$ cat src/rtl/bot_cmd_pacer.sv
// Paces LFSR-bot moves against keyboard moves into a small FWFT queue
// and holds the engine link off for a fixed time after each hard drop.
module bot_cmd_pacer #(
   parameter int unsigned PERIOD      = 25_000_000,
   parameter int unsigned DEPTH       = 4,
   parameter int unsigned LOCK_CYCLES = 1024
) (
   input  logic                     clk,
   input  logic                     rst,
   input  logic                     bot_en,
   input  logic [7:0]               bot_cmd,
   input  logic                     key_valid,
   input  logic [2:0]               key_cmd,
   input  logic                     clr_ovf,
   output logic                     out_valid,
   input  logic                     out_ready,
   output logic [2:0]               out_cmd,
   output logic                     out_src,
   output logic [$clog2(DEPTH):0]   fifo_level,
   output logic                     overflow
);

   localparam int AW = $clog2(DEPTH);
   localparam int TW = $clog2(PERIOD);
   localparam int KW = (LOCK_CYCLES > 1) ? $clog2(LOCK_CYCLES) : 1;

   localparam logic [2:0]    HARD_DROP = 3'b110;
   localparam logic [TW-1:0] TICK_LAST = TW'(PERIOD - 1);
   localparam logic [KW-1:0] LOCK_LOAD = KW'(LOCK_CYCLES - 1);
   localparam logic [AW:0]   FULL_LVL  = (AW + 1)'(DEPTH);

   typedef enum logic {
      RUN,
      LOCK
   } state_t;

   function automatic logic is_move(input logic [2:0] c);
      return (c != 3'b000) && (c != 3'b111);
   endfunction

   logic [TW-1:0] tick_cnt;
   logic          bot_tick;

   logic          key_ok;
   logic          bot_ok;
   logic          cand;
   logic [3:0]    cand_ent;

   logic [3:0]    mem [DEPTH];
   logic [AW-1:0] wr_ptr;
   logic [AW-1:0] rd_ptr;
   logic [AW:0]   level;
   logic [3:0]    head;
   logic          full;
   logic          empty;
   logic          push;
   logic          pop;
   logic          drop;

   state_t        state;
   state_t        state_nx;
   logic [KW-1:0] lock_cnt;
   logic [KW-1:0] lock_nx;

   assign bot_tick = bot_en && (tick_cnt == TICK_LAST);

   // Any key strobe restarts the bot period.
   always_ff @(posedge clk or posedge rst) begin
      if (rst) begin
         tick_cnt <= '0;
      end else if (!bot_en || key_valid || bot_tick) begin
         tick_cnt <= '0;
      end else begin
         tick_cnt <= tick_cnt + 1'b1;
      end
   end

   assign key_ok = key_valid && is_move(key_cmd);
   assign bot_ok = bot_tick && !key_valid &&
                   (bot_cmd[7:3] == 5'd0) && is_move(bot_cmd[2:0]);

   always_comb begin
      cand     = 1'b0;
      cand_ent = '0;
      if (key_ok) begin
         cand     = 1'b1;
         cand_ent = {1'b1, key_cmd};
      end else if (bot_ok) begin
         cand     = 1'b1;
         cand_ent = {1'b0, bot_cmd[2:0]};
      end
   end

   assign head  = mem[rd_ptr];
   assign full  = (level == FULL_LVL);
   assign empty = (level == '0);
   assign pop   = out_valid && out_ready;
   assign push  = cand && (!full || pop);
   assign drop  = cand && full && !pop;

   always_ff @(posedge clk) begin
      if (push) begin
         mem[wr_ptr] <= cand_ent;
      end
   end

   always_ff @(posedge clk or posedge rst) begin
      if (rst) begin
         wr_ptr <= '0;
         rd_ptr <= '0;
         level  <= '0;
      end else begin
         if (push) begin
            wr_ptr <= wr_ptr + 1'b1;
         end
         if (pop) begin
            rd_ptr <= rd_ptr + 1'b1;
         end
         if (push && !pop) begin
            level <= level + 1'b1;
         end else if (pop && !push) begin
            level <= level - 1'b1;
         end
      end
   end

   always_ff @(posedge clk or posedge rst) begin
      if (rst) begin
         overflow <= 1'b0;
      end else if (drop) begin
         overflow <= 1'b1;
      end else if (clr_ovf) begin
         overflow <= 1'b0;
      end
   end

   always_ff @(posedge clk or posedge rst) begin
      if (rst) begin
         state    <= RUN;
         lock_cnt <= '0;
      end else begin
         state    <= state_nx;
         lock_cnt <= lock_nx;
      end
   end

   // Lock leaves on the cycle after the counter has read zero.
   always_comb begin
      state_nx = state;
      lock_nx  = lock_cnt;
      unique case (state)
         RUN: begin
            if (pop && (head[2:0] == HARD_DROP)) begin
               state_nx = LOCK;
               lock_nx  = LOCK_LOAD;
            end
         end
         LOCK: begin
            if (lock_cnt == '0) begin
               state_nx = RUN;
            end else begin
               lock_nx = lock_cnt - 1'b1;
            end
         end
      endcase
   end

   assign out_valid  = !empty && (state == RUN);
   assign out_cmd    = out_valid ? head[2:0] : 3'b000;
   assign out_src    = out_valid ? head[3] : 1'b0;
   assign fifo_level = level;

endmodule
$ cat config.mk
export PLATFORM = ihp-sg13g2
export DESIGN_NAME = bot_cmd_pacer
export DESIGN_NICKNAME = d
export VERILOG_FILES = /design/src/rtl/bot_cmd_pacer.sv
export SDC_FILE = /design/constraint.sdc
export NUM_CORES = 1
export LEC_CHECK = 0
export BUFFER_PORTS_ARGS = -buffer_cell sg13g2_buf_2
export CORE_ASPECT_RATIO = 1.5
export CORE_MARGIN = 20
export CORE_UTILIZATION = 40
export DETAILED_ROUTE_END_ITERATION = 10
export PLACE_DENSITY_LB_ADDON = 0.15
export SYNTH_ARGS = -nofsm -noshare
export SYNTH_HDL_FRONTEND = slang
export SYNTH_SLANG_ARGS = --single-unit
$ cat constraint.sdc
create_clock -name clk -period 1.88 [get_ports clk]
set_clock_uncertainty 0.15 [all_clocks]
set_input_delay 0.376 -clock clk [delete_from_list [all_inputs] [get_ports clk]]
set_output_delay 0.376 -clock clk [all_outputs]
set_load 0.02 [all_outputs]
$ cat ihp-sg13g2_excerpts/config.mk
# Some lines of ihp-sg13g2/config.mk
# A value set with ?= is a default, which the design's own settings replace.
export DONT_USE_CELLS += \
sg13g2_lgcp_1 \
sg13g2_sighold \
sg13g2_slgcp_1 \
sg13g2_dfrbp_2
export CORE_MARGIN ?= 17.5
export PLACE_DENSITY ?= 0.65
export MIN_ROUTING_LAYER    ?= Metal2
export MAX_ROUTING_LAYER    ?= Metal5
$ cat ihp-sg13g2_excerpts/tech.lef
# Some lines of ihp-sg13g2/lef/sg13g2_tech.lef
LAYER Metal1
  TYPE ROUTING ;
  DIRECTION HORIZONTAL ;
  PITCH 0.42 ;
  WIDTH 0.16 ;
END Metal1
LAYER Metal2
  TYPE ROUTING ;
  DIRECTION VERTICAL ;
  PITCH 0.48 ;
  WIDTH 0.20 ;
END Metal2
LAYER Metal3
  TYPE ROUTING ;
  DIRECTION HORIZONTAL ;
  PITCH 0.42 ;
  WIDTH 0.20 ;
END Metal3
LAYER Metal4
  TYPE ROUTING ;
  DIRECTION VERTICAL ;
  PITCH 0.48 ;
  WIDTH 0.20 ;
END Metal4
LAYER Metal5
  TYPE ROUTING ;
  DIRECTION HORIZONTAL ;
  PITCH 0.42 ;
  WIDTH 0.20 ;
END Metal5
# Some lines of ihp-sg13g2/lef/sg13g2_stdcell.lef
SITE CoreSite
  CLASS CORE ;
  SIZE 0.48 BY 3.78 ;
END CoreSite
$ cat ihp-sg13g2_excerpts/setRC.tcl
# Some lines of ihp-sg13g2/setRC.tcl
# Resistance in kohm and capacitance in pF, per um of wire. Final timing uses extracted values instead.
set_layer_rc -layer Metal2 -resistance 2.53519E-03 -capacitance 1.69121E-04
set_layer_rc -layer Metal3 -resistance 1.54329E-03 -capacitance 1.82832E-04
set_layer_rc -layer Metal4 -resistance 6.31424E-04 -capacitance 1.66454E-04
set_layer_rc -layer Metal5 -resistance 6.84051E-04 -capacitance 8.57431E-05
set_wire_rc -signal -resistance 2.07259E-03 -capacitance 1.73072E-04
set_wire_rc -clock -resistance 2.48603E-03 -capacitance 1.44812E-04
$ cat ihp-sg13g2_excerpts/cells.lib
/* Parts of the Liberty data used for synthesis and timing (excerpt, values as in the source). It
   holds, for a selection of cell families, the type with the most instances after synthesis (run
   1). Some cells of the worst setup path after synthesis (run 1) are included. Some of that path's
   arcs have their delay table, in full. Other cells, attributes and tables are omitted. */
/* ihp-sg13g2/lib/sg13g2_stdcell_typ_1p20V_25C.lib */
library (sg13g2_stdcell_typ_1p20V_25C) {
  delay_model : table_lookup;
  capacitive_load_unit (1,pf);
  leakage_power_unit : "1pW";
  time_unit : "1ns";
  voltage_unit : "1V";
  input_threshold_pct_fall : 50;
  input_threshold_pct_rise : 50;
  nom_temperature : 25;
  nom_voltage : 1.2;
  output_threshold_pct_fall : 50;
  output_threshold_pct_rise : 50;
  slew_lower_threshold_pct_fall : 20;
  slew_lower_threshold_pct_rise : 20;
  slew_upper_threshold_pct_fall : 80;
  slew_upper_threshold_pct_rise : 80;
  operating_conditions (sg13g2_stdcell_typ_1p20V_25C) {
    process : 1;
    temperature : 25;
    voltage : 1.2;
  }
  lu_table_template (TIMING_DELAY_7x7ds1) {
    variable_1 : input_net_transition;
    variable_2 : total_output_net_capacitance;
  }
  cell (sg13g2_and2_1) {
    area : 9.072;
    pin (X) {
      direction : "output";
      function : "(A*B)";
      timing () {
        related_pin : "B";
        timing_sense : positive_unate;
        timing_type : combinational;
        cell_fall (TIMING_DELAY_7x7ds1) {
          index_1 ("0.0186, 0.0966, 0.174, 0.3294, 0.6408, 1.263, 2.5074");
          index_2 ("0.001, 0.0234, 0.039, 0.0648, 0.108, 0.18, 0.3");
          values ( \
            "0.0614448, 0.117965, 0.153018, 0.210706, 0.306659, 0.466508, 0.732921", \
            "0.0973659, 0.155017, 0.190214, 0.247848, 0.344, 0.503835, 0.770086", \
            "0.120862, 0.179861, 0.215178, 0.272913, 0.36892, 0.528953, 0.795142", \
            "0.154212, 0.216689, 0.252002, 0.309939, 0.406068, 0.566132, 0.832455", \
            "0.199945, 0.269128, 0.304506, 0.362277, 0.458214, 0.618285, 0.88465", \
            "0.256306, 0.336777, 0.373573, 0.431159, 0.526749, 0.68673, 0.952606", \
            "0.325908, 0.424188, 0.463893, 0.524454, 0.62005, 0.77953, 1.04597" \
          );
        }
      }
    }
    pin (A) {
      direction : "input";
      capacitance : 0.00254256;
    }
    pin (B) {
      direction : "input";
      capacitance : 0.00253612;
    }
  }
  cell (sg13g2_buf_4) {
    area : 14.5152;
    pin (X) {
      direction : "output";
      function : "A";
      timing () {
        related_pin : "A";
        timing_sense : positive_unate;
        timing_type : combinational;
        cell_fall (TIMING_DELAY_7x7ds1) {
          index_1 ("0.0186, 0.0966, 0.174, 0.3294, 0.6408, 1.263, 2.5074");
          index_2 ("0.001, 0.0936, 0.156, 0.2592, 0.432, 0.72, 1.2");
          values ( \
            "0.0624446, 0.126646, 0.162059, 0.219971, 0.3164, 0.47678, 0.744084", \
            "0.0998451, 0.165055, 0.200625, 0.258456, 0.354944, 0.515315, 0.782426", \
            "0.124525, 0.191821, 0.227359, 0.285247, 0.381483, 0.541902, 0.809068", \
            "0.159644, 0.231784, 0.267445, 0.325087, 0.421314, 0.581694, 0.848629", \
            "0.206049, 0.287523, 0.324136, 0.381138, 0.476863, 0.636349, 0.903047", \
            "0.260422, 0.356317, 0.393672, 0.451581, 0.546171, 0.704788, 0.970741", \
            "0.316414, 0.433542, 0.476436, 0.536923, 0.632485, 0.792146, 1.05667" \
          );
        }
      }
    }
    pin (A) {
      direction : "input";
      capacitance : 0.00370215;
    }
  }
  cell (sg13g2_dfrbpq_1) {
    area : 48.9888;
    cell_leakage_power : 510.516;
    pin (Q) {
      direction : "output";
      function : "IQ";
    }
    pin (CLK) {
      direction : "input";
      capacitance : 0.00276968;
    }
    pin (D) {
      direction : "input";
      capacitance : 0.00141962;
    }
    pin (RESET_B) {
      direction : "input";
      capacitance : 0.00508666;
    }
    ff (IQ,IQN) {
      clear : "RESET_B'";
      clocked_on : "CLK";
      next_state : "D";
    }
  }
  cell (sg13g2_inv_1) {
    area : 5.4432;
    cell_leakage_power : 63.0032;
    pin (Y) {
      direction : "output";
      function : "!(A)";
    }
    pin (A) {
      direction : "input";
      capacitance : 0.00286745;
    }
  }
  cell (sg13g2_nor2_1) {
    area : 7.2576;
    cell_leakage_power : 82.9235;
    pin (Y) {
      direction : "output";
      function : "!(A+B)";
    }
    pin (A) {
      direction : "input";
      capacitance : 0.00304068;
    }
    pin (B) {
      direction : "input";
      capacitance : 0.00291906;
    }
  }
  cell (sg13g2_o21ai_1) {
    area : 9.072;
    cell_leakage_power : 126.64;
    pin (Y) {
      direction : "output";
      function : "!((A1+A2)*B1)";
    }
    pin (A1) {
      direction : "input";
      capacitance : 0.00337155;
    }
    pin (A2) {
      direction : "input";
      capacitance : 0.0033406;
    }
    pin (B1) {
      direction : "input";
      capacitance : 0.00320963;
    }
  }
}
Yosys cells after proc, flatten, opt, wreduce, memory -nomap -nowiden
Memories as Yosys holds them, arrays and structs flattened.
Index checks and enable logic that the tools add are counted.
- input port bits: 17
- memories kept: 1
- register bits: 44
- output and inout bits: 9
- logic and storage cells: 73
- memory bits (writable): 16
- memories (name ; depth ; bits a word ; read ports ; clocked after memory_dff ; write ports ; RTL line ; text):
    mem ; 4 ; 4 ; 1 ; 0 ; 1 ; 49 ; logic [3:0] mem [DEPTH];
- bitwise operators: 1
- reduce and logical (&&, ||, !) cells: 32
- mux-type cells: 19
- eq/ne operators: 7
- add/subtract/negate cells: 6
- operators with widths (kind ; count):
    $add A25 B1 Y25 const B ; 1
    $eq A25 B25 Y1 const B ; 1
    $mux W25 ; 1
    $mux W10 ; 2
    $pmux W10 S2 ; 1
    $logic_and A1 B1 Y1 ; 15
    $mux W3 ; 4
    $logic_not A10 Y1 ; 1
    $sub A10 B1 Y10 const B ; 1
    $mux W1 ; 9
    $eq A3 B3 Y1 const B ; 2
    $logic_not A1 Y1 ; 6
    $ne A3 B3 Y1 const B ; 2
    $reduce_bool A3 Y1 ; 2
    $logic_not A5 Y1 ; 1
    $add A2 B1 Y2 const B ; 2
    $mux W4 ; 1
    $ne A2 B2 Y1 const B ; 2
    $reduce_bool A2 Y1 ; 2
    $add A3 B1 Y3 const B ; 1
    $logic_not A3 Y1 ; 1
    $logic_or A1 B1 Y1 ; 3
    $sub A3 B1 Y3 const B ; 1
    $pmux W1 S2 ; 1
    2 further kinds ; 2

Depth between registers and ports, before layout
Gate-level depths: netlist (run 1).
- depth after elaboration: 12
- mapped depth: 7

Worst setup path before layout (run 1)
No wires, ideal clock.
- path type: input -> register
- start: input key_valid
- end: memory mem[3][0]
- stages on the path: 7
- arrival: 1.472 ns
- path slack: 0.136 ns
- cells stage by stage: nor4_1 > nand4_1 > or4_1 > buf_4 > and2_1 > nor2_1 > mux2_1
- word-level cells in the longest chain between the ends: 9
- RTL lines (what ; RTL line ; text):
    from (decl) ; 12 ; input logic key_valid,
    $logic_not A1 Y1 ; 79 ; assign bot_ok = bot_tick && !key_valid &&
    $logic_and A1 B1 Y1 (2 in a row) ; 79 ;
    $logic_and A1 B1 Y1 ; 80 ; (bot_cmd[7:3] == 5'd0) && is_move(bot_cmd[2:0]);
    $mux W1 ; 88 ; end else if (bot_ok) begin
    $mux W1 ; 85 ; if (key_ok) begin
    $logic_and A1 B1 Y1 ; 98 ; assign push = cand && (!full || pop);
    $mux W1 ; 102 ; if (push) begin
    $mux W1 (implied by the code) ; 103 ; mem[wr_ptr] <= cand_ent;
    to (decl) ; 49 ;
Parallel ways exist; a longest one is shown, timed or not.

Worst setup path in the final report (run 1)
- start: register tick_cnt[11]
- end: register level[1], in the netlist fifo_level[1]
- word-level cells in the longest chain between the ends: 11
- RTL lines (what ; RTL line ; text):
    from (decl) ; 41 ; logic [TW-1:0] tick_cnt;
    from (signal assigned) ; 74 ; tick_cnt <= tick_cnt + 1'b1;
    $eq A25 B25 Y1 * ; 65 ; assign bot_tick = bot_en && (tick_cnt == TICK_LAST);
    $logic_and A1 B1 Y1 * ; 65 ;
    $logic_and A1 B1 Y1 * (2 in a row) ; 79 ;
    $logic_and A1 B1 Y1 * ; 80 ;
    $mux W1 * ; 88 ;
    $mux W1 * ; 85 ;
    $logic_and A1 B1 Y1 * ; 98 ;
    $logic_not A1 Y1 ; 121 ; end else if (pop && !push) begin
    $logic_and A1 B1 Y1 ; 121 ;
    $reduce_bool A2 Y1 (no line) ; n/a ;
    to (signal assigned) ; 120 ; level <= level + 1'b1;
    to (signal assigned) ; 122 ; level <= level - 1'b1;
    to (decl) ; 52 ; logic [AW:0] level;
Mark *: on every way between the ends. The rest lies on a longest branch, timed or not.
A chain may end at the register's enable or synchronous reset.

Use of the excerpt's cells after synthesis (run 1)
- cells by type (cell ; count ; area of all instances (sq um)):
    dfrbpq_1 ; 60 ; 2939.3
    nor2_1 ; 43 ; 312.1
    o21ai_1 ; 21 ; 190.5
    inv_1 ; 21 ; 114.3
    and2_1 ; 13 ; 117.9
    buf_4 ; 2 ; 29.0
    other types (25) ; 157 ; 1934.0
    all cells ; 317 ; 5637.2

Worst setup path after synthesis (run 1), arc by arc
No wires, ideal clock.
- path type: input -> register
- input arrival: 0.3760 ns
- arc by arc (cell ; arc ; edge in and out ; input slew (ns) ; load (pF) ; arc delay (ns)):
    nor4_1 ; A -> Y ; fall -> rise ; 0.0000 ; 0.0056 ; 0.1650
    nand4_1 ; B -> Y ; rise -> fall ; 0.1553 ; 0.0087 ; 0.1776
    or4_1 ; A -> X ; fall -> fall ; 0.1436 ; 0.0036 ; 0.2339
    buf_4 ; A -> X ; fall -> fall ; 0.0442 ; 0.0298 ; 0.0948
    and2_1 ; B -> X ; fall -> fall ; 0.0380 ; 0.0125 ; 0.0995
    nor2_1 ; A -> Y ; fall -> rise ; 0.0489 ; 0.0153 ; 0.1365
    mux2_1 ; S -> X ; rise -> fall ; 0.1511 ; 0.0014 ; 0.1882
- arrival: 1.4716 ns
- required time: 1.6078 ns
- path slack: 0.1363 ns

==> results of run 1 <==
[where the power goes]
group,internal (W),switching [W]
sequential,0.00194,0.0000779
combinational,0.000208,0.000163
clock,0.00128,0.000467
total,0.00342,0.000708
[metrics by stage]
| stage | power, W | setup WS (ns) |
|---|---|---|
| after detailed placement | 0.00240 | -0.0590 |
| after global placement | 0.00240 | 0.0457 |
| final | 0.00413 | 0.190 |
| after global routing | 0.00428 | 0.0588 |
| after CTS | 0.00417 | 0.199 |
| after floorplan | 0.00228 | 0.136 |
[cell families after synthesis]
group                  Yosys count  share of synthesized area
AO/OA/AOI/OAI                   41                     0.0769
XOR/XNOR                        29                     0.0747
buffers and inverters           30                     0.0344
flip-flops                      60                      0.521
multiplexers                    17                     0.0689
other                            1                    0.00129
AND/OR/NAND/NOR                139                      0.222
[final timing paths]
check / startpoint / to / slack (ns)
max reg2reg: tick_cnt[11] / fifo_level[1] / 0.19
max: tick_cnt[11] / fifo_level[1] / 0.19
min: mem[1][3] / mem[1][3] / 0.14
min in group asynchronous: rst / tick_cnt[2] / 0.23
max in group asynchronous: rst / tick_cnt[21] / 0.89
min reg2reg: mem[1][3] / mem[1][3] / 0.14
[per-layer routing]
layer / vias to the layer above / GRT usage
Metal5: - / 0
Metal4: 5 / 0.000752
Metal3: 30 / 0.0830
Metal2: 1063 / 0.144
Metal1: 1291 / -
[Yosys cell counts (3+ instances only)]
master     n
nand4_1   10
buf_1      7
nor3_1     9
dfrbpq_1  60
a21o_1     5
nand3_1   11
and2_1    13
mux2_1    13
a221oi_1   7
inv_1     21
nor2b_1    8
mux4_1     4
nor2_1    43
and4_1     3
a22oi_1    3
xnor2_1   18
a21oi_1    5
nand2b_1  10
xor2_1    11
nand3b_1   4
o21ai_1   21
nor4_1     5
or2_1      3
nand2_1   13
[worst max-delay path, stage by stage, from the launching register on]
cell	delay, ns
dfrbpq_1	0.23
and4_1	0.21
nand4_1	0.15
or4_1	0.27
buf_1	0.16
a221oi_1	0.21
a21oi_1	0.08
xnor2_1	0.10
[flip-flops by register name, indices dropped and copies added (netlist names)]
register,cells
rd_ptr,2
mem,16
wr_ptr,2
tick_cnt,25
lock_cnt,10
fifo_level,3
state,1
overflow,1
[area by class of cell]
type,count,share of cell area
multi-input cells,226,0.363
flip-flops and latches,60,0.427
inverters,21,0.0166
repair buffers,54,0.0648
clock buffers,17,0.109
tie cells,16,0.0169
clock inverters,4,0.00316
==> out/metrics.yaml, run 1 <==
fp.dieH_um: 185
r2r_cells: 7
grt_pass1_vias: 2453
maxCapViolations: 0
via_per_inst: 6.00
crit_arrival_ns: 1.71
cts_tree: "done"
drt_pass1_iterations: 4
rsz0062_at_grt: "no"
yosys.area.top_type: "dfrbpq_1"
ys_types: 31
grt_pass1_wl_um: 15200
max_slew_margin: 0.894
clk_latency_ns: 0.30
setup_viol: 0
multiInputGateArea_um2: 2500
synth_area_um2: 5640
avgSynthCellArea_um2: 17.8
slew_viol_final: 0
wl_metal4_um: 127
dp_hpwl_um: 7200
ant_nets: 0
yosysSeqAreaShare: 0.521
hold-worst-slack_ns: 0.145
die_x_um: 137
clock-root-buffer: "buf_8"
start_util: 0.418
p_leak_nw: 451
ys_warn_count: 1
synth_ff_type: "dfrbpq_1"
required_ns: 1.90
final_layout_size_suffix_gt1_frac: 0.123
pin_count: 26
io_buffers: 25
end_kind: "flop"
drtIter0Drc: 146
synthToLayoutAreaGrowth_pct: 22.1
cts.clk_slew.worst_paths_ns: 0.03
wirelength_um: 9350
worstSetupPathType: "reg2reg"
postCtsSetupRepairBufs: 0
nNetsFinal: 413
final_cells: 398
drc: 0
place_area_um2: 6110
final.period_utilization: 0.899
final-seq-area_um2: 2940
ctsResizeCount: 0
htree_num_levels: 4
hp-class: "reg2reg"
antenna_found_initial: 0
vias: 2389
final_common_cell: "dfrbpq_1"
layout.core_utilization: 0.510
cp_max_fo: 7
violations: "fanout limit"
dp_cells: 377
worst_pin_slew_ns: 0.265
fmax_mhz: 592
fp.coreArea_um2: 13500
drt-metal2-wl_um: 5400
grt.overflow.total: 0
period_needed_ns: 1.69
clock_path_buffers: 2
synth_top_area_frac: 0.521
start_kind: "flop"
drv_fanout: 1
route.metal3.wl_um: 3810
synthTopCellsByArea: "dfrbpq_1 (52%), nor2_1 (5.5%), xnor2_1 (4.6%), mux2_1 (4.2%), o21ai_1 (3.4%)"
whs_path_depth: 2
grt_max_degree: 17
vdd_drop_max_mv: 6.31
die-area_um2: 25400
syn_inst: 317
tns_ns: 0
routed.top_layer: "Metal5"
hold_buffers: 0
outcome: "complete, but fails checks"
final_cell_mix: "dfrbpq_1 (60), nor2_1 (43), buf_2 (30)"
power_density_nw_per_um2: 600
wl_per_cell_um: 23.5
nFillCells: 791
cts_buffers: 17
grt_use_total: 0.0547
cts.sinks: 60
gp_congestion: 0.520
finalHoldViolCount: 0
n_tap_cell: 0
final_area_um2: 6880
num_antenna_cells: 0
std_cell_rows: 37
ys_seq_elements: 60
(Power assumes the default switching activity.)
==> inputs of run 2 (changes only) <==
- SETUP_SLACK_MARGIN: default -> 0.5
==> run 2 against run 1 <==
The run still ends with fanout limit unresolved. Clock power rose by 6%. Routed wire length increased by 16%. First-iteration DRC count down 4.8%. Cell count increased by 17%. Global-route usage rose by 0.54 points. Setup slack better by 0.13 ns. Register-to-register slack gained 0.13 ns. Non-clock buffer count increased by 55. Combinational power increased by 24%. Design area is 13% higher. Die area unchanged. Critical path type unchanged. Critical endpoint unchanged. Largest cell class unchanged.
==> out/metrics.yaml, run 2 (same netlist as run 1, synthesis figures left out) <==
cts.clk_slew.worst_paths_ns: 0.03  # about the same
place_area_um2: 6170  # +0.95%
drt-metal2-wl_um: 6390  # +18%
top_register: "tick_cnt"
dp_hpwl_um: 7560  # +5.1%
final_cells: 464  # +17%
final.period_utilization: 0.829  # -0.0705
largestRegisters: "tick_cnt (25), mem (16), lock_cnt (10)"
timing.final.ws_setup_ns: 0.322  # +0.133 ns
largest_reg_flops: 25  # unchanged
wl_per_cell_um: 23.4  # -0.22%
die_x_um: 137  # unchanged
slew_viol_final: 0  # unchanged
start_kind: "flop"
pre_cts_ws_ns: 0.0683  # +0.127 ns
fmax_mhz: 642  # +8.5%
rsz0062_at_grt: "yes"
period_needed_ns: 1.56  # -0.133 ns
via_per_inst: 5.88  # -2.0%
max_slew_margin: 0.894  # about the same
grt_pass1_vias: 2764  # +13%
clock_path_buffers: 2  # unchanged
wl_metal4_um: 292  # +130%
cts.sinks: 60  # unchanged
grt_use_total: 0.0601  # +0.00540
setup_viol: 0  # unchanged
dp_cells: 375  # -0.53%
grt.overflow.total: 0  # unchanged
power_density_nw_per_um2: 552  # -7.9%
final_common_cell: "buf_1"
num_antenna_cells: 0  # unchanged
vdd_drop_max_mv: 5.26  # -17%
wirelength_um: 10900  # +16%
ant_nets: 0  # unchanged
outcome: "complete, but fails checks"
hold_buffers: 0  # unchanged
io_buffers: 25  # unchanged
htree_num_levels: 4  # unchanged
worstSetupPathType: "reg2reg"
start_util: 0.418  # unchanged
nFillCells: 719  # -9.1%
final_cell_mix: "buf_1 (68), dfrbpq_1 (48), buf_2 (36)"
clock-root-buffer: "buf_8"
drv_fanout: 1  # unchanged
synthToLayoutAreaGrowth_pct: 38.4
tns_ns: 0  # unchanged
cts_tree: "done"
drc: 0  # unchanged
fp.dieH_um: 185  # unchanged
std_cell_rows: 37  # unchanged
drtIter0Drc: 139  # -4.8%
p_leak_nw: 412  # -8.6%
n_tap_cell: 0  # unchanged
worst_pin_slew_ns: 0.266  # +0.00129 ns
pin_count: 26  # unchanged
crit_arrival_ns: 1.57  # -0.14 ns
grt_pass1_wl_um: 16900  # +11%
cts_buffers: 17  # unchanged
final_area_um2: 7800  # +13%
hp-class: "reg2reg"
clk_latency_ns: 0.29  # about the same
end_kind: "flop"
violations: "fanout limit"
drt_pass1_iterations: 4  # unchanged
grt_max_degree: 17  # unchanged
antenna_found_initial: 0  # unchanged
final_layout_size_suffix_gt1_frac: 0.254  # +0.131
nNetsFinal: 468  # +13%
cp_max_fo: 4  # -3
finalHoldViolCount: 0  # unchanged
fp.coreArea_um2: 13500  # unchanged
route.metal3.wl_um: 4190  # +9.8%
required_ns: 1.90  # about the same
die-area_um2: 25400  # unchanged
maxCapViolations: 0  # unchanged
vias: 2729  # +14%
gp_congestion: 0.519  # about the same
==> run 2: repair_timing <==
| item | 4_1_cts | 5_1_grt |
|---|---|---|
| setup endpoints to repair | 61 | 62 |
| pin swaps | 19 | 34 |
| setup buffers | 36 | 21 |
| gates resized for setup | 27 | 38 |
==> run 2: final timing paths <==
check	startpoint	endpoint	slack, ns	depth (start not counted)
hold / removal	lock_cnt[5]	lock_cnt[5]	0.15	2
max in group asynchronous	rst	wr_ptr[1]	0.92	4
hold reg to reg	lock_cnt[5]	lock_cnt[5]	0.15	2
setup reg to reg	tick_cnt[3]	fifo_level[1]	0.32	7
setup / recovery	tick_cnt[3]	fifo_level[1]	0.32	7
min in group asynchronous	rst	tick_cnt[2]	0.18	2
==> run 2: metrics by stage <==
stage | hold slack [ns] | total power [W] | util
2_1_floorplan | 0.111 | 0.00229 | -
3_3_place_gp | 0.122 | 0.00240 | 0.457
3_5_place_dp | 0.129 | 0.00241 | 0.457
4_1_cts | 0.142 | 0.00431 | 0.549
5_1_grt | 0.167 | 0.00445 | 0.578
6_report | 0.154 | 0.00431 | 0.578
==> run 2: area by class of cell <==
type / instances / area (um^2) / area share
Inverter: 21 / 118 / 0.0151
Multi-Input combinational cell: 226 / 2650 / 0.340
Timing Repair Buffer: 109 / 1100 / 0.141
Clock inverter: 4 / 21.8 / 0.00279
Sequential cell: 60 / 2960 / 0.380
Clock buffer: 28 / 829 / 0.106
Tie cell: 16 / 116 / 0.0149
==> run 2: metal layers <==
metal	share of wire	GRT usage
Metal2	0.59	0.162
Metal4	0.027	0.00132
Metal5	0.00028	0
Metal3	0.38	0.0878
==> run 2: power breakdown <==
part           internal, W  switching (W)
clock              0.00134       0.000493
combinational     0.000255       0.000205
sequential         0.00194      0.0000705
==> run 2: critical path: stages, from the launching register on <==
cell	delay, ns
dfrbpq_1	0.18
nand4_1	0.16
or4_1	0.22
or4_1	0.26
buf_1	0.11
a221oi_1	0.18
a21oi_1	0.08
xnor2_1	0.10
==> inputs of run 3 (changes only) <==
- clock period: 1.88 -> 1.56 ns (I/O delays scaled with it)
==> run 3 against run 2 <==
The flow still finishes with violations (fanout limit). Core utilization is 3.3 points higher. Combinational power is 53% higher. Die area stayed put. Hold slack worse by 0.045 ns. Total power is 24% higher.
==> out/metrics.yaml, run 3 (same netlist as run 1, synthesis figures left out) <==
std_cell_rows: 37  # unchanged
clock_path_buffers: 2  # unchanged
max_slew_margin: 0.921  # +0.0269
gp_congestion: 0.495  # -4.7%
dp_cells: 409  # +9.1%
clock-root-buffer: "buf_8"
drv_fanout: 1  # unchanged
ant_nets: 0  # unchanged
final_common_cell: "buf_1"
n_tap_cell: 0  # unchanged
via_per_inst: 5.58  # -5.2%
worstSetupPathType: "reg2reg"
drt_pass1_iterations: 4  # unchanged
vias: 2666  # -2.3%
fp.dieH_um: 185  # unchanged
layout.core_utilization: 0.611  # +0.0329
cts_tree: "done"
drc: 0  # unchanged
synthToLayoutAreaGrowth_pct: 46.3
p_leak_nw: 396  # -4.0%
antenna_found_initial: 0  # unchanged
hold_buffers: 0  # unchanged
nNetsFinal: 482  # +3.0%
pin_count: 26  # unchanged
fp.coreArea_um2: 13500  # unchanged
required_ns: 1.59  # -0.31 ns
drt-metal2-wl_um: 6740  # +5.4%
cts_buffers: 17  # unchanged
start_util: 0.418  # unchanged
wl_metal4_um: 249  # -15%
maxCapViolations: 0  # unchanged
timing.final.ws_setup_ns: 0.0170  # -0.305 ns
clk_latency_ns: 0.30  # about the same
reg2reg_slack_ns: 0.02  # -0.31 ns
dp_hpwl_um: 7780  # +2.9%
crit_arrival_ns: 1.57  # about the same
end_kind: "flop"
worst_pin_slew_ns: 0.198  # -0.0675 ns
setup_viol: 0  # unchanged
final_area_um2: 8240  # +5.7%
largest_reg_flops: 25  # unchanged
final.period_utilization: 0.989  # +0.160
die-area_um2: 25400  # unchanged
die_x_um: 137  # unchanged
final_cell_mix: "buf_1 (63), dfrbpq_1 (52), buf_2 (41)"
vdd_drop_max_mv: 7.76  # +47%
period_needed_ns: 1.54  # -0.0148 ns
grt_pass1_wl_um: 17200  # +1.9%
rsz0062_at_grt: "yes"
start_kind: "flop"
wirelength_um: 10900  # +0.36%
num_antenna_cells: 0  # unchanged
grt.overflow.total: 0  # unchanged
grt_pass1_vias: 2736  # -1.0%
slew_viol_final: 0  # unchanged
grt_max_degree: 17  # unchanged
outcome: "complete, but fails checks"
htree_num_levels: 4  # unchanged
final_cells: 478  # +3.0%
final_layout_size_suffix_gt1_frac: 0.318  # +0.0637
power_density_nw_per_um2: 650  # +18%
place_area_um2: 6470  # +4.8%
route.metal3.wl_um: 3930  # -6.2%
cp_max_fo: 4  # unchanged
hp-class: "in2reg"
fmax_mhz: 648  # +0.96%
pre_cts_ws_ns: -0.181  # -0.249 ns
largestRegisters: "tick_cnt (25), mem (16), lock_cnt (10)"
violations: "fanout limit"
drtIter0Drc: 104  # -25%
finalHoldViolCount: 0  # unchanged
cts.sinks: 60  # unchanged
cts.clk_slew.worst_paths_ns: 0.03  # about the same
routed.top_layer: "Metal4"
wl_per_cell_um: 22.8  # -2.6%
io_buffers: 25  # unchanged
grt_use_total: 0.0619  # +0.00179
top_register: "tick_cnt"
## run 3: changes by cell type in the layout (fill, tap and decap cells not counted), moves of 2 or more
cell,previous run,this run
nor2_1,28,11
buf_8,15,24
buf_1,68,63
and2_1,13,9
buf_4,2,4
nor2_2,15,32
buf_16,16,19
dfrbpq_2,12,8
dfrbpq_1,48,52
buf_2,36,41
and2_2,0,4
## run 3: critical path, stage by stage (launching register included)
cell      delay (ns)
dfrbpq_2        0.19
nand4_1         0.15
or4_1           0.20
or4_1           0.28
nand2_2         0.07
buf_1           0.08
nand3b_1        0.08
buf_4           0.10
mux2_1          0.13
## run 3: cell type report
cell class	instances	area [um^2]
repair buffers	123	1490
tie cells	16	116
inverters	21	118
fillers	699	5250
clock inverters	4	21.8
clock buffers	28	829
multi-input cells	226	2720
flip-flops and latches	60	2950
## run 3: final timing paths
path                                   from            to  cells after the start
max in group asynchronous               rst  tick_cnt[18]                      4
worst max-delay path            tick_cnt[2]     mem[0][0]                      8
min in group asynchronous               rst   lock_cnt[2]                      2
worst max register to register  tick_cnt[2]     mem[0][0]                      8
worst min register to register  lock_cnt[9]   lock_cnt[9]                      2
worst min-delay path                clr_ovf      overflow                      4
## run 3: what timing repair did
| item | in CTS | in global routing |
|---|---|---|
| setup endpoints to repair | 67 | 66 |
| setup buffers | 29 | 8 |
| pin swaps | 40 | 21 |
| gates resized for setup | 71 | 26 |
## run 3: power breakdown
group,internal [W],switching [W]
combinational,0.000441,0.000262
clock,0.00162,0.000596
sequential,0.00234,0.0000983
total,0.00440,0.000956
## run 3: through the flow
| stage | power, W | hold WS (ns) | TNS [ns] |
|---|---|---|---|
| after floorplan | 0.00279 | 0.111 | -0.178 |
| after global placement | 0.00295 | 0.132 | -1.29 |
| after detailed placement | 0.00296 | 0.147 | -2.75 |
| after CTS | 0.00533 | 0.101 | 0 |
| after global routing | 0.00554 | 0.110 | -1.05 |
| final | 0.00536 | 0.109 | 0 |
## run 3: layer usage
metal   vias to the layer above  track usage
Metal4                        0     0.000376
Metal1                     1446            -
Metal5                        -            0
Metal2                     1167        0.185
Metal3                       53       0.0783
